**src/rtl/icache_fill_ctrl.sv**
```systemverilog
`default_nettype none
// ============================================================================
// Module      : icache_fill_ctrl
// Description : Flush/fill controller for the instruction-cache memory block.
//               On a flush request it takes ownership of the block's write
//               port, reads one aligned line of MEMSIZE words from main memory
//               over a req/ready bus, and writes each word at index
//               0..MEMSIZE-1. When the line is complete it releases the block
//               and publishes the line tag and a valid bit for hit detection.
// Ports       :
//   clk, reset_n        - clock (rising edge), async active-low reset
//   flush_req           - start a line fill (sampled in IDLE only)
//   flush_base          - byte address of the line (low ADDRBITS+2 bits ignored)
//   invalidate          - clear line_valid (IDLE only)
//   mem_addr/mem_rd     - memory read request, held until mem_rdy
//   mem_data/mem_rdy    - memory read data and acknowledge
//   flush_mode          - controller owns the cache memory block
//   flush_addr/flush_in - word index and data written into the block
//   flush_we            - one-cycle write strobe per word
//   busy/done           - fill in progress / one-cycle completion pulse
//   line_valid/line_tag - hit-detection state of the last completed fill
// Revision    : 1.0 - initial release
// ============================================================================
module icache_fill_ctrl #(
  parameter  int DATABITS    = 32,
  parameter  int ADDRBITS    = 5,
  parameter  int MEMADDRBITS = 32,
  localparam int MEMSIZE     = 2**ADDRBITS,
  localparam int TAGBITS     = MEMADDRBITS - ADDRBITS - 2
) (
  input  logic                   clk,
  input  logic                   reset_n,
  input  logic                   flush_req,
  input  logic [MEMADDRBITS-1:0] flush_base,
  input  logic                   invalidate,
  output logic [MEMADDRBITS-1:0] mem_addr,
  output logic                   mem_rd,
  input  logic [DATABITS-1:0]    mem_data,
  input  logic                   mem_rdy,
  output logic                   flush_mode,
  output logic [ADDRBITS-1:0]    flush_addr,
  output logic [DATABITS-1:0]    flush_in,
  output logic                   flush_we,
  output logic                   busy,
  output logic                   done,
  output logic                   line_valid,
  output logic [TAGBITS-1:0]     line_tag
);

  localparam logic [ADDRBITS-1:0] c_last_word = ADDRBITS'(MEMSIZE - 1);

  typedef enum logic [1:0] {
    S_IDLE  = 2'd0,
    S_REQ   = 2'd1,
    S_WRITE = 2'd2,
    S_DONE  = 2'd3
  } state_t;

  state_t                r_state;
  state_t                w_state_next;
  logic [ADDRBITS-1:0]   r_cnt;
  logic [TAGBITS-1:0]    r_base_tag;
  logic [ADDRBITS-1:0]   r_flush_addr;
  logic [DATABITS-1:0]   r_flush_in;
  logic                  r_line_valid;
  logic [TAGBITS-1:0]    r_line_tag;

  // Byte-offset bits of the line base are discarded on purpose: the line is
  // always fetched from its aligned start.
  logic w_unused_base_bits;
  assign w_unused_base_bits = ^flush_base[ADDRBITS+1:0];

  // --------------------------------------------------------------------------
  // State register
  // --------------------------------------------------------------------------
  always_ff @(posedge clk or negedge reset_n) begin
    if (!reset_n) begin
      r_state <= S_IDLE;
    end else begin
      r_state <= w_state_next;
    end
  end

  // --------------------------------------------------------------------------
  // Next-state logic and state-decoded outputs. Outputs are pure decodes of
  // the state register so an asynchronous reset drops them immediately.
  // --------------------------------------------------------------------------
  always_comb begin
    w_state_next = r_state;
    flush_mode   = 1'b0;
    mem_rd       = 1'b0;
    flush_we     = 1'b0;
    busy         = 1'b0;
    done         = 1'b0;
    case (r_state)
      S_IDLE: begin
        if (flush_req) begin
          w_state_next = S_REQ;
        end
      end
      S_REQ: begin
        flush_mode = 1'b1;
        busy       = 1'b1;
        mem_rd     = 1'b1;
        if (mem_rdy) begin
          w_state_next = S_WRITE;
        end
      end
      S_WRITE: begin
        flush_mode = 1'b1;
        busy       = 1'b1;
        flush_we   = 1'b1;
        if (r_cnt == c_last_word) begin
          w_state_next = S_DONE;
        end else begin
          w_state_next = S_REQ;
        end
      end
      S_DONE: begin
        done         = 1'b1;
        w_state_next = S_IDLE;
      end
      default: begin
        w_state_next = S_IDLE;
      end
    endcase
  end

  // --------------------------------------------------------------------------
  // Datapath: word counter, line base, write data and line status
  // --------------------------------------------------------------------------
  always_ff @(posedge clk or negedge reset_n) begin
    if (!reset_n) begin
      r_cnt        <= '0;
      r_base_tag   <= '0;
      r_flush_addr <= '0;
      r_flush_in   <= '0;
      r_line_valid <= 1'b0;
      r_line_tag   <= '0;
    end else begin
      case (r_state)
        S_IDLE: begin
          // A request takes priority over invalidate; both clear line_valid.
          if (flush_req) begin
            r_base_tag   <= flush_base[MEMADDRBITS-1:ADDRBITS+2];
            r_cnt        <= '0;
            r_line_valid <= 1'b0;
          end else if (invalidate) begin
            r_line_valid <= 1'b0;
          end
        end
        S_REQ: begin
          if (mem_rdy) begin
            r_flush_in   <= mem_data;
            r_flush_addr <= r_cnt;
          end
        end
        S_WRITE: begin
          if (r_cnt != c_last_word) begin
            r_cnt <= r_cnt + 1'b1;
          end
        end
        S_DONE: begin
          r_line_valid <= 1'b1;
          r_line_tag   <= r_base_tag;
        end
        default: begin
        end
      endcase
    end
  end

  // The base is line-aligned, so base + 4*cnt is a plain concatenation and
  // can never carry out of the line.
  assign mem_addr   = {r_base_tag, r_cnt, 2'b00};
  assign flush_addr = r_flush_addr;
  assign flush_in   = r_flush_in;
  assign line_valid = r_line_valid;
  assign line_tag   = r_line_tag;

endmodule
`default_nettype wire

```
**config.mk**
```make
export PLATFORM = ihp-sg13g2
export DESIGN_NAME = icache_fill_ctrl
export DESIGN_NICKNAME = d
export VERILOG_FILES = /design/src/rtl/icache_fill_ctrl.sv
export SDC_FILE = /design/constraint.sdc
export NUM_CORES = 1
export LEC_CHECK = 0
export BUFFER_PORTS_ARGS = -buffer_cell sg13g2_buf_4
export CORE_MARGIN = 17
export CORE_UTILIZATION = 45
export DETAILED_ROUTE_END_ITERATION = 10
export PLACE_DENSITY = 0.79
export SLEW_MARGIN = 25
export SYNTH_ARGS = -nofsm -noshare
export SYNTH_HDL_FRONTEND = slang
export SYNTH_SLANG_ARGS = --single-unit
```
**constraint.sdc**
```tcl
create_clock -name clk -period 1.9 [get_ports clk]
set_clock_uncertainty 0.2 [all_clocks]
set_input_delay 0.285 -clock clk [delete_from_list [all_inputs] [get_ports clk]]
set_output_delay 0.285 -clock clk [all_outputs]
set_load 0.01 [all_outputs]
```
=== Word level (Yosys, flattened, before mapping) ===
Index checks and enable logic that the tools add are counted.

* Div/mod/pow operators: 0
* Add/sub/neg operators: 1
* Multiplexer cells: 14
* Equal/unequal tests: 9
* Bitwise operators: 0
* Reduce and logical (&&, ||, !) cells: 9
* Multiply operators: 0
* Shift-type cells: 0
* Order comparisons: 0

{| class="wikitable"
|+ Operators by type and width
! kind !! count
|-
| $mux 5 || 2
|-
| $pmux 5 s2 || 1
|-
| $pmux 2 s4 || 1
|-
| $reduce_and 2->1 || 4
|-
| $mux 1 || 6
|-
| $mux 2 || 3
|-
| $ne 2x2->1 const B || 3
|-
| $add 5x1->5 const B || 1
|-
| $eq 5x5->1 const B || 1
|-
| $ne 5x5->1 const B || 1
|-
| $eq 2x2->1 const B || 2
|-
| $reduce_bool 2->1 || 2
|-
| $ne 3x3->1 const B || 1
|-
| $reduce_and 3->1 || 1
|-
| $eq 2x1->1 const B || 1
|-
| $logic_not 2->1 || 1
|-
| $pmux 1 s2 || 1
|-
| $reduce_or 2->1 || 1
|}

* Flip-flop bits (word level): 95
* Latch bits: 0
* ROM bits: 0
* Bits in writable memories: 0
* Memories: 0

=== Depth between registers and ports, before layout ===
Gate-level depths: netlist of run 1.

* Depth after elaboration: 3
* Gate-level depth with buffers: 6

=== Worst setup path after synthesis of run 1 ===
OpenSTA, ideal clock, no wires.

* Path type: register to output
* From: register r_state[1]
* To: output port flush_mode
* Path slack: 0.716 ns
* Cell stages (with the launch flop): 6
* Arrival: 0.699 ns
* Required time: 1.415 ns
* Cells stage by stage: dfrbpq_1 -> buf_8 -> nor2b_1 -> buf_2 -> or2_1 -> buf_1

* Longest elaborated chain between the ends: 3
* Elaborated cells between the ends (all ways): 4
* Classes of those cells: 2 x eq/ne; 1 x mux; 1 x reduce/logical

{| class="wikitable"
|+ RTL lines
! what !! RTL line !! source
|-
| from (decl) || 59 || <nowiki>state_t r_state;</nowiki>
|-
| from (signal assigned) || 80 || <nowiki>r_state <= w_state_next;</nowiki>
|-
| $eq 2x2->1 / $eq 2x1->1 (equally long branches) || -- ||
|-
| $reduce_or 2->1 (no line) * || -- ||
|-
| $mux 1 * || -- ||
|-
| to (decl) || 40 || <nowiki>output logic flush_mode,</nowiki>
|}

Mark *: on every way between the ends. The rest lies on a longest branch, timed or not.

=== Final worst setup path of run 1 ===
* From: register r_state[1]
* To: output port flush_we

* Longest elaborated chain between the ends: 2

{| class="wikitable"
|+ RTL lines
! what !! RTL line !! source
|-
| $eq 2x2->1 || 95 || <nowiki>case (r_state)</nowiki>
|-
| $mux 1 || 95 ||
|-
| to (decl) || 43 || <nowiki>output logic flush_we,</nowiki>
|}

Every way passes these cells.

==> reports/metrics.csv, run 1 <==
stage,metric,value,unit
timing,worst_pin_slew,0.383,ns
critical_path,endpoint_kind,output port,
floorplan,core,14800,um^2
floorplan,taps,0,
layout,postLayoutCoreUtil,71.2,%
synthesis,syn-instance-count,238,
route,drt_first_pass_iters,4,
clock_network,clkTransAtPathRegs,0.04,ns
clock_network,htreeDepth,4,
pwr,p_per_area,761,nW/um^2
critical_path,crit_family,buffers and inverters,
critical_path,cp_data_arrival_time,1.20,ns
timing,fmax,0.595,GHz
route,routed_wl,14900,um
clock_network,clk_path_buf_depth,2,
grt,grt_pass1_wl,22700,um
floorplan,die_h,157,um
timing,finalWorstSetupSlack,0.218,ns
floorplan,rows,32,
layout,area_growth,54.6,%
route,wl_metal3,6580,um
route,drcViolationCount,0,
floorplan,io_pins,169,
synthesis,synth_seq_cells,95,
route,wl_metal4,158,um
critical_path,worst_path_most_repeated_cell,buf_1,
place,gp_congestion,0.569,
worst_hold_path,hp-class,primary input to flop,
floorplan,die_x,157,um
synthesis,ys_warn_count,1,
clock_network,clock_sinks,95,
route,vias_per_cell,5.39,
layout,drive_gt1_share,37.2,%
timing,max_slew_margin,84.7,%
floorplan,initial_core_util,46.1,%
route,ant_nets,0,
timing,rsz0062_at_grt,false,
timing,drv_fanout,1,
grt,antenna_found_initial,0,
run_status,status,"finished, violations left",
timing,fin_crit_sh,88.5,%
synthesis,synthesis.area,6820,um^2
critical_path,path_buf_inv,3,
grt,first_global_vias,3060,
place,hpwl,11100,um
timing,setup_viol,0,
synthesis,syn_avg_cell_area,28.6,um^2
floorplan,floorplan.die_area,24700,um^2
critical_path,critical_path.startpoint_type,flop,
critical_path,path_cells,buf_1 > nor2b_1 > buf_1 > buf_4,
synthesis,synth_cell_types,23,
layout,fin_area,10500,um^2
clock_network,clock_latency,0.34,ns
timing,hold_slack,0.0152,ns
pwr,p_leak,384,nW
clock_network,root_buffer,buf_4,
critical_path,crit_fanout,8,
route,drt-initial-drc-count,162,
critical_path,worstSetupPathType,flop to output port,
grt,grt_overflow,0,
route,vias,2650,
place,place_area,9150,um^2
layout,final_nets,562,
route,drt-metal2-wl,8160,um
timing,period_minus_slack,1.68,ns
grt,grt_max_degree,17,
clock_network,cts_tree,built,
critical_path,required,1.41,ns
flow_run,maxCapViolations,0,
critical_path,cpPeakStageDelay,0.19,ns
place,place_ws,0.380,ns
run_status,violations,max-fanout violations,
synthesis,seq_area_frac_synth,68.3,%
critical_path,slowest_stage,nor2b_1,
clock_network,cts_buffers,17,
grt,track_usage,8.41,%
layout,num_antenna_cells,0,
timing,finalHoldViolCount,0,
pwr,peakVddDrop,11800,uV
timing,maxSlewViolCount,0,
timing,tns,0,ns
route,wl_per_cell,30.3,um
place,port_buffers,159,
-- cells in the mapped netlist --
library cell  number  area, um^2
a21oi_1            4        36.3
and2_1             1        9.07
and3_1             3        38.1
and4_1             2        29.0
buf_1              3        21.8
buf_2              5        45.4
buf_4              2        29.0
buf_8              5         118
dfrbpq_1          95        4650
inv_1              3        16.3
mux2_1            87        1580
nand2_1            5        36.3
nand2_2            1        10.9
nand2b_1           2        18.1
nand3_1            2        18.1
nand4_1            1        10.9
nor2_1             4        29.0
nor2b_1            1        9.07
nor2b_2            1        12.7
nor3_1             4        36.3
o21ai_1            5        45.4
or2_1              1        9.07
tielo              1        7.26
-- final timing paths --
path	start	endpoint	slack (ns)	cells after the start
min in group asynchronous	reset_n	line_tag[2]	0.33	2
setup / recovery	r_state[1]	flush_we	0.22	4
hold / removal	flush_req	r_cnt[4]	0.02	4
setup reg to reg	r_state[1]	r_base_tag[13]	0.49	4
hold reg to reg	flush_in[7]	flush_in[7]	0.12	1
max in group asynchronous	reset_n	flush_addr[3]	0.66	4
-- placed cells by master, fill, tap and decap left out --
cell type and count:
buf_4 160, dfrbpq_1 95, mux2_1 87, dlygate4sd3_1 61, buf_1 25, buf_8 16, nand2_1 5, o21ai_1 5
buf_2 5, inv_1 4, a21oi_1 4, nor2_1 4, nor3_1 4, and3_1 3, nand2b_1 2, and4_1 2
nand3_1 2, tielo 2, nor2b_1 1, nor2b_2 1, or2_1 1, nand2_2 1, and2_1 1, nand4_1 1
-- power by group --
group | internal, W | switching (W)
Sequential | 0.00398 | 0.000405
Combinational | 0.00165 | 0.000865
Clock | 0.000637 | 0.000477
Total | 0.00627 | 0.00175
-- what timing repair did --
item,CTS,global route
hold buffers,60,1
endpoints found under the hold margin,60,1
gates resized for setup,0,0
setup buffers,0,0
-- cell families after synthesis --
family,count (synthesis),synth area share [%]
simple gates,28,3.91
buf+inv,18,3.38
flops,95,68.3
compound gates,9,1.20
mux,87,23.2
other cells,1,0.106
-- through the flow --
step	total power [W]	std cells
finish	0.00802	492
global route	0.00840	492
CTS	0.00807	491
detailed placement	0.00686	413
global placement	0.00678	413
floorplan	0.00540	239
-- routing by layer --
layer,GRT usage [%],part of all wire (%),vias up
Metal1,-,-,1419
Metal2,21.4,55,1204
Metal3,13.1,44,25
Metal4,0,1.1,2
Metal5,0,0.0067,-
-- state kept, by name (all words and copies together) (netlist names) --
signal,flops
flush_in,32
line_tag,25
r_base_tag,25
flush_addr,5
r_cnt,5
r_state,2
line_valid,1
-- worst register-to-register path: stages (launching register included) --
cell	delay (ns)
dfrbpq_1	0.18
buf_1	0.13
nor2_1	0.34
buf_2	0.25
mux2_1	0.19
-- cell type report --
type	instances	area [um^2]
Inverter	3	16.3
Timing Repair Buffer	250	3530
Tie cell	2	14.5
Clock buffer	17	392
Fill cell	579	4270
Clock inverter	1	5.44
Multi-Input combinational cell	124	1930
Sequential cell	95	4650
No activity file was read; power rests on OpenSTA's default activity.
==> inputs of run 2 (changes only) <==
- CORE_MARGIN: 17 -> 20
==> reports/metrics.csv, run 2 (synthesis gave the netlist of run 1 again) <==
stage,metric,value,unit
route,routed_wl,15700,um
route,drcViolationCount,0,
place,hpwl,11900,um
critical_path,path_cells,nor2b_1 > or2_1 > buf_4,
floorplan,rows,31,
floorplan,io_pins,169,
timing,worst_pin_slew,0.388,ns
critical_path,slowest_stage,nor2b_1,
pwr,p_sw_share,21.8,%
layout,final_common_cell,buf_4,
clock_network,cts_tree,built,
clock_network,htreeDepth,4,
grt,antenna_found_initial,0,
timing,fin_crit_sh,86.1,%
critical_path,cpPeakStageDelay,0.30,ns
pwr,p_per_area,762,nW/um^2
critical_path,worstSetupPathType,flop to output port,
layout,final_nets,563,
layout,drive_gt1_share,36.7,%
critical_path,cp_data_arrival_time,1.15,ns
timing,max_slew_margin,84.5,%
critical_path,critical_path.startpoint_type,flop,
layout,num_antenna_cells,0,
layout,largest_reg_flops,32,
floorplan,die_x,163,um
clock_network,clkTransAtPathRegs,0.03,ns
worst_hold_path,holdPathStages,4,
layout,postLayoutCoreUtil,73.1,%
timing,finalHoldViolCount,0,
clock_network,clock_sinks,95,
route,drt_first_pass_iters,4,
worst_hold_path,hp-class,primary input to flop,
critical_path,critical_path_depth,3,
layout,final_cell_mix,"160 x buf_4, 95 x dfrbpq_1, 87 x mux2_1, 59 x dlygate4sd3_1, 30 x buf_1",
route,vias_per_cell,5.40,
route,wl_per_cell,31.9,um
timing,setup_viol,0,
clock_network,root_buffer,buf_4,
grt,track_usage,7.99,%
critical_path,crit_family,simple AND/OR/NAND/NOR gates,
run_status,violations,max-fanout violations,
critical_path,worst_r2r_path_depth,4,
run_status,status,"finished, violations left",
critical_path,endpoint_kind,output port,
timing,maxSlewViolCount,0,
grt,grt_max_degree,17,
critical_path,path_buf_inv,1,
layout,area_growth,54.4,%
pwr,pwr-share-seq,54.7,%
timing,period_minus_slack,1.64,ns
route,ant_nets,0,
clock_network,clock_latency,0.33,ns
floorplan,initial_core_util,47.4,%
route,drt-initial-drc-count,124,
place,port_buffers,159,
clock_network,clk_path_buf_depth,2,
pwr,combPwrFrac,31.6,%
pwr,peakVddDrop,8310,uV
floorplan,taps,0,
grt,grt_overflow,0,
critical_path,crit_fanout,8,
route,vias,2664,
timing,rsz0062_at_grt,false,
pwr,p_leak,360,nW
clock_network,cts_buffers,17,
timing,drv_fanout,1,
clock_network,cts-resized-gates,0,
critical_path,required,1.41,ns
grt,grt_pass1_wl,23100,um
timing,tns,0,ns
pwr,p_int,0.00627,W
floorplan,floorplan.die_area,26600,um^2
floorplan,core,14400,um^2
pwr,p_switching,0.00175,W
flow_run,maxCapViolations,0,
pwr,clockPowerShare,13.7,%
place,gp_congestion,0.558,
floorplan,die_h,163,um
timing,fmax,0.612,GHz
grt,first_global_vias,2921,
[run 2: cell count changes in the layout (fill, tap and decap cells not counted)]
| cell | previous run | this run |
|---|---|---|
| buf_2 | 5 | 3 |
| dlygate4sd3_1 | 61 | 59 |
| buf_1 | 25 | 30 |
[run 2: what timing repair did]
action                                  in CTS  in global routing
endpoints found under the setup margin       0                  0
setup buffers                                0                  0
hold endpoints to repair                    58                  0
hold buffers                                59                  0
[run 2: power groups by stage]
stage	Clock (W)	Sequential, W	Combinational (W)
after global placement	0	0.00438	0.00242
after floorplan	0	0.00448	0.000916
after CTS	0.00112	0.00440	0.00256
after global routing	0.00118	0.00447	0.00270
final	0.00110	0.00439	0.00253
after detailed placement	0	0.00441	0.00247
[run 2: worst paths after layout]
path	end	from	slack, ns
worst min-delay path	line_valid	invalidate	0.01
worst max register to register	r_base_tag[9]	r_state[0]	0.42
worst max-delay path	flush_mode	r_state[1]	0.26
min in group asynchronous	line_valid	reset_n	0.07
max in group asynchronous	r_base_tag[3]	reset_n	1.02
worst min register to register	line_valid	line_valid	0.11
[run 2: stage by stage]
stage | cells | instance area (um^2) | setup WS, ns | power (W) | hold slack (ns)
detailed placement | 416 | 9160 | 0.296 | 0.00688 | 0.106
finish | 493 | 10500 | 0.265 | 0.00802 | 0.0137
global route | 493 | 10500 | 0.176 | 0.00836 | 0.00462
global placement | 416 | 9160 | 0.330 | 0.00680 | 0.104
CTS | 493 | 10500 | 0.260 | 0.00808 | 0.00459
floorplan | 239 | 6830 | 0.716 | 0.00540 | 0.108
[run 2: routing by layer]
metal	track usage (%)	vias up	routed length, um
Metal5	0	-	0
Metal4	0.138	0	125
Metal3	11.2	20	6260
Metal2	21.9	1220	9360
Metal1	-	1424	-
[run 2: worst min-delay path, stage by stage]
cell	delay, ns
buf_4	0.06
nor2_1	0.03
o21ai_1	0.08
a21oi_1	0.05
[run 2: layout make-up]
class,instances,area (um^2)
clock buffer,17,392
tie,2,14.5
clock inverter,1,5.44
inverter,3,16.3
multi-input combinational,124,1930
fill,545,3870
timing repair buffer,251,3520
sequential,95,4650
==> inputs of run 3 (changes only) <==
- CORE_UTILIZATION: 45 -> 40
- PLACE_DENSITY: 0.79 -> 0.72
==> reports/metrics.csv, run 3 (synthesis gave the netlist of run 1 again) <==
stage,metric,value,unit
layout,num-fill-cells,683,
layout,finalNonFillerCells,496,
critical_path,required,1.41,ns
pwr,p_leak,474,nW
place,gp_congestion,0.560,
clock_network,clock_sinks,95,
timing,finalWorstSetupSlack,0.192,ns
clock_network,cts-resized-gates,0,
timing,max_slew_margin,83.5,%
timing,fmax,0.585,GHz
route,routed_wl,15900,um
timing,period_minus_slack,1.71,ns
timing,drv_fanout,1,
route,wl_metal4,132,um
timing,tns,0,ns
route,vias_per_cell,5.43,
place,port_buffers,159,
grt,antenna_found_initial,0,
floorplan,core,16200,um^2
place,place_ws,0.343,ns
clock_network,root_buffer,buf_4,
place,dp_cells,418,
clock_network,post-cts-setup-buffers,0,
layout,final_common_cell,buf_4,
layout,fin_area,10600,um^2
worst_hold_path,hp-class,primary input to flop,
critical_path,critical_path.startpoint_type,flop,
clock_network,clkTransAtPathRegs,0.03,ns
floorplan,floorplan.die_area,29100,um^2
clock_network,clk_path_buf_depth,2,
route,drt-initial-drc-count,106,
run_status,status,"finished, violations left",
timing,setup_viol,0,
floorplan,io_pins,169,
layout,largest_reg_flops,32,
route,ant_nets,0,
place,place_area,9180,um^2
critical_path,r2r-start,r_state[1],
floorplan,taps,0,
clock_network,cts_tree,built,
critical_path,worstSetupPathType,flop to output port,
timing,maxSlewViolCount,0,
layout,num_antenna_cells,0,
route,drt_first_pass_iters,4,
timing,finalHoldViolCount,0,
place,hpwl,11700,um
grt,grt_overflow,0,
critical_path,crit_path_start,r_state[1],
layout,final_cell_mix,"160 x buf_4, 95 x dfrbpq_1, 87 x mux2_1, 60 x dlygate4sd3_1, 31 x buf_1",
pwr,p_per_area,762,nW/um^2
floorplan,rows,33,
layout,area_growth,54.8,%
timing,worst_pin_slew,0.414,ns
critical_path,cp_data_arrival_time,1.22,ns
route,wl_metal3,6260,um
timing,rsz0062_at_grt,false,
route,wl_per_cell,32.0,um
route,drt-metal2-wl,9490,um
layout,drive_gt1_share,36.7,%
worst_hold_path,worstHoldStart,invalidate,
grt,grt_pass1_wl,23800,um
route,vias,2694,
critical_path,crit_fanout,8,
grt,first_global_vias,3059,
layout,final_nets,566,
grt,grt_max_degree,17,
run_status,violations,max-fanout violations,
floorplan,die_h,171,um
grt,track_usage,7.57,%
floorplan,die_x,171,um
floorplan,initial_core_util,42.0,%
clock_network,cts_buffers,17,
pwr,peakVddDrop,6730,uV
clock_network,htreeDepth,4,
timing,fin_crit_sh,89.9,%
critical_path,endpoint_kind,output port,
clock_network,clock_latency,0.33,ns
flow_run,maxCapViolations,0,
route,drcViolationCount,0,
run 3: cell types whose count changed in the layout (fill, tap and decap cells not counted):
cell           change
buf_1              +1
buf_2              +1
dlygate4sd3_1      +1
run 3: worst paths after layout:
| check | to | slack, ns | cells past startpoint |
|---|---|---|---|
| setup reg to reg | r_base_tag[24] | 0.47 | 4 |
| hold / removal | line_valid | 0.02 | 4 |
| max in group asynchronous | flush_in[3] | 0.68 | 4 |
| min in group asynchronous | line_tag[12] | 0.33 | 2 |
| setup / recovery | flush_we | 0.19 | 4 |
| hold reg to reg | line_valid | 0.11 | 2 |
run 3: cell type report:
class	instances	area, um^2	area share, %
Tie cell	2	14.5	0.137
Inverter	3	16.3	0.155
Clock buffer	17	392	3.71
Sequential cell	95	4650	44.1
Multi-Input combinational cell	124	1930	18.3
Clock inverter	1	5.44	0.0516
Timing Repair Buffer	254	3550	33.6
run 3: metrics by stage:
step / power, W / utilization [%] / hold slack, ns
2_1_floorplan: 0.00540 / - / 0.108
3_3_place_gp: 0.00683 / 56.6 / 0.102
3_5_place_dp: 0.00688 / 56.6 / 0.112
4_1_cts: 0.00809 / 65.1 / 0.00594
5_1_grt: 0.00841 / 65.1 / 0.0113
6_report: 0.00804 / 65.1 / 0.0213
run 3: what timing repair did:
item                                    CTS  global route
hold buffers                             60             0
endpoints found under the setup margin    0             0
endpoints found under the hold margin    59             0
run 3: layer usage:
| metal | vias up | global-route usage (%) | share of wire, % |
|---|---|---|---|
| Metal5 | - | 0 | 0 |
| Metal4 | 0 | 0 | 0.83 |
| Metal3 | 22 | 10.6 | 39 |
| Metal2 | 1245 | 20.9 | 60 |
| Metal1 | 1427 | - | - |
run 3: power breakdown:
part | total [W] | switching [W] | internal (W)
logic | 0.00254 | 0.000886 | 0.00166
clock network | 0.00111 | 0.000478 | 0.000636
registers | 0.00438 | 0.000402 | 0.00398
total | 0.00804 | 0.00177 | 0.00627
run 3: critical path, cell delays in order (launching register included):
cell      delay, ns
dfrbpq_1       0.18
buf_1          0.16
nor2b_1        0.24
buf_1          0.18
buf_4          0.13
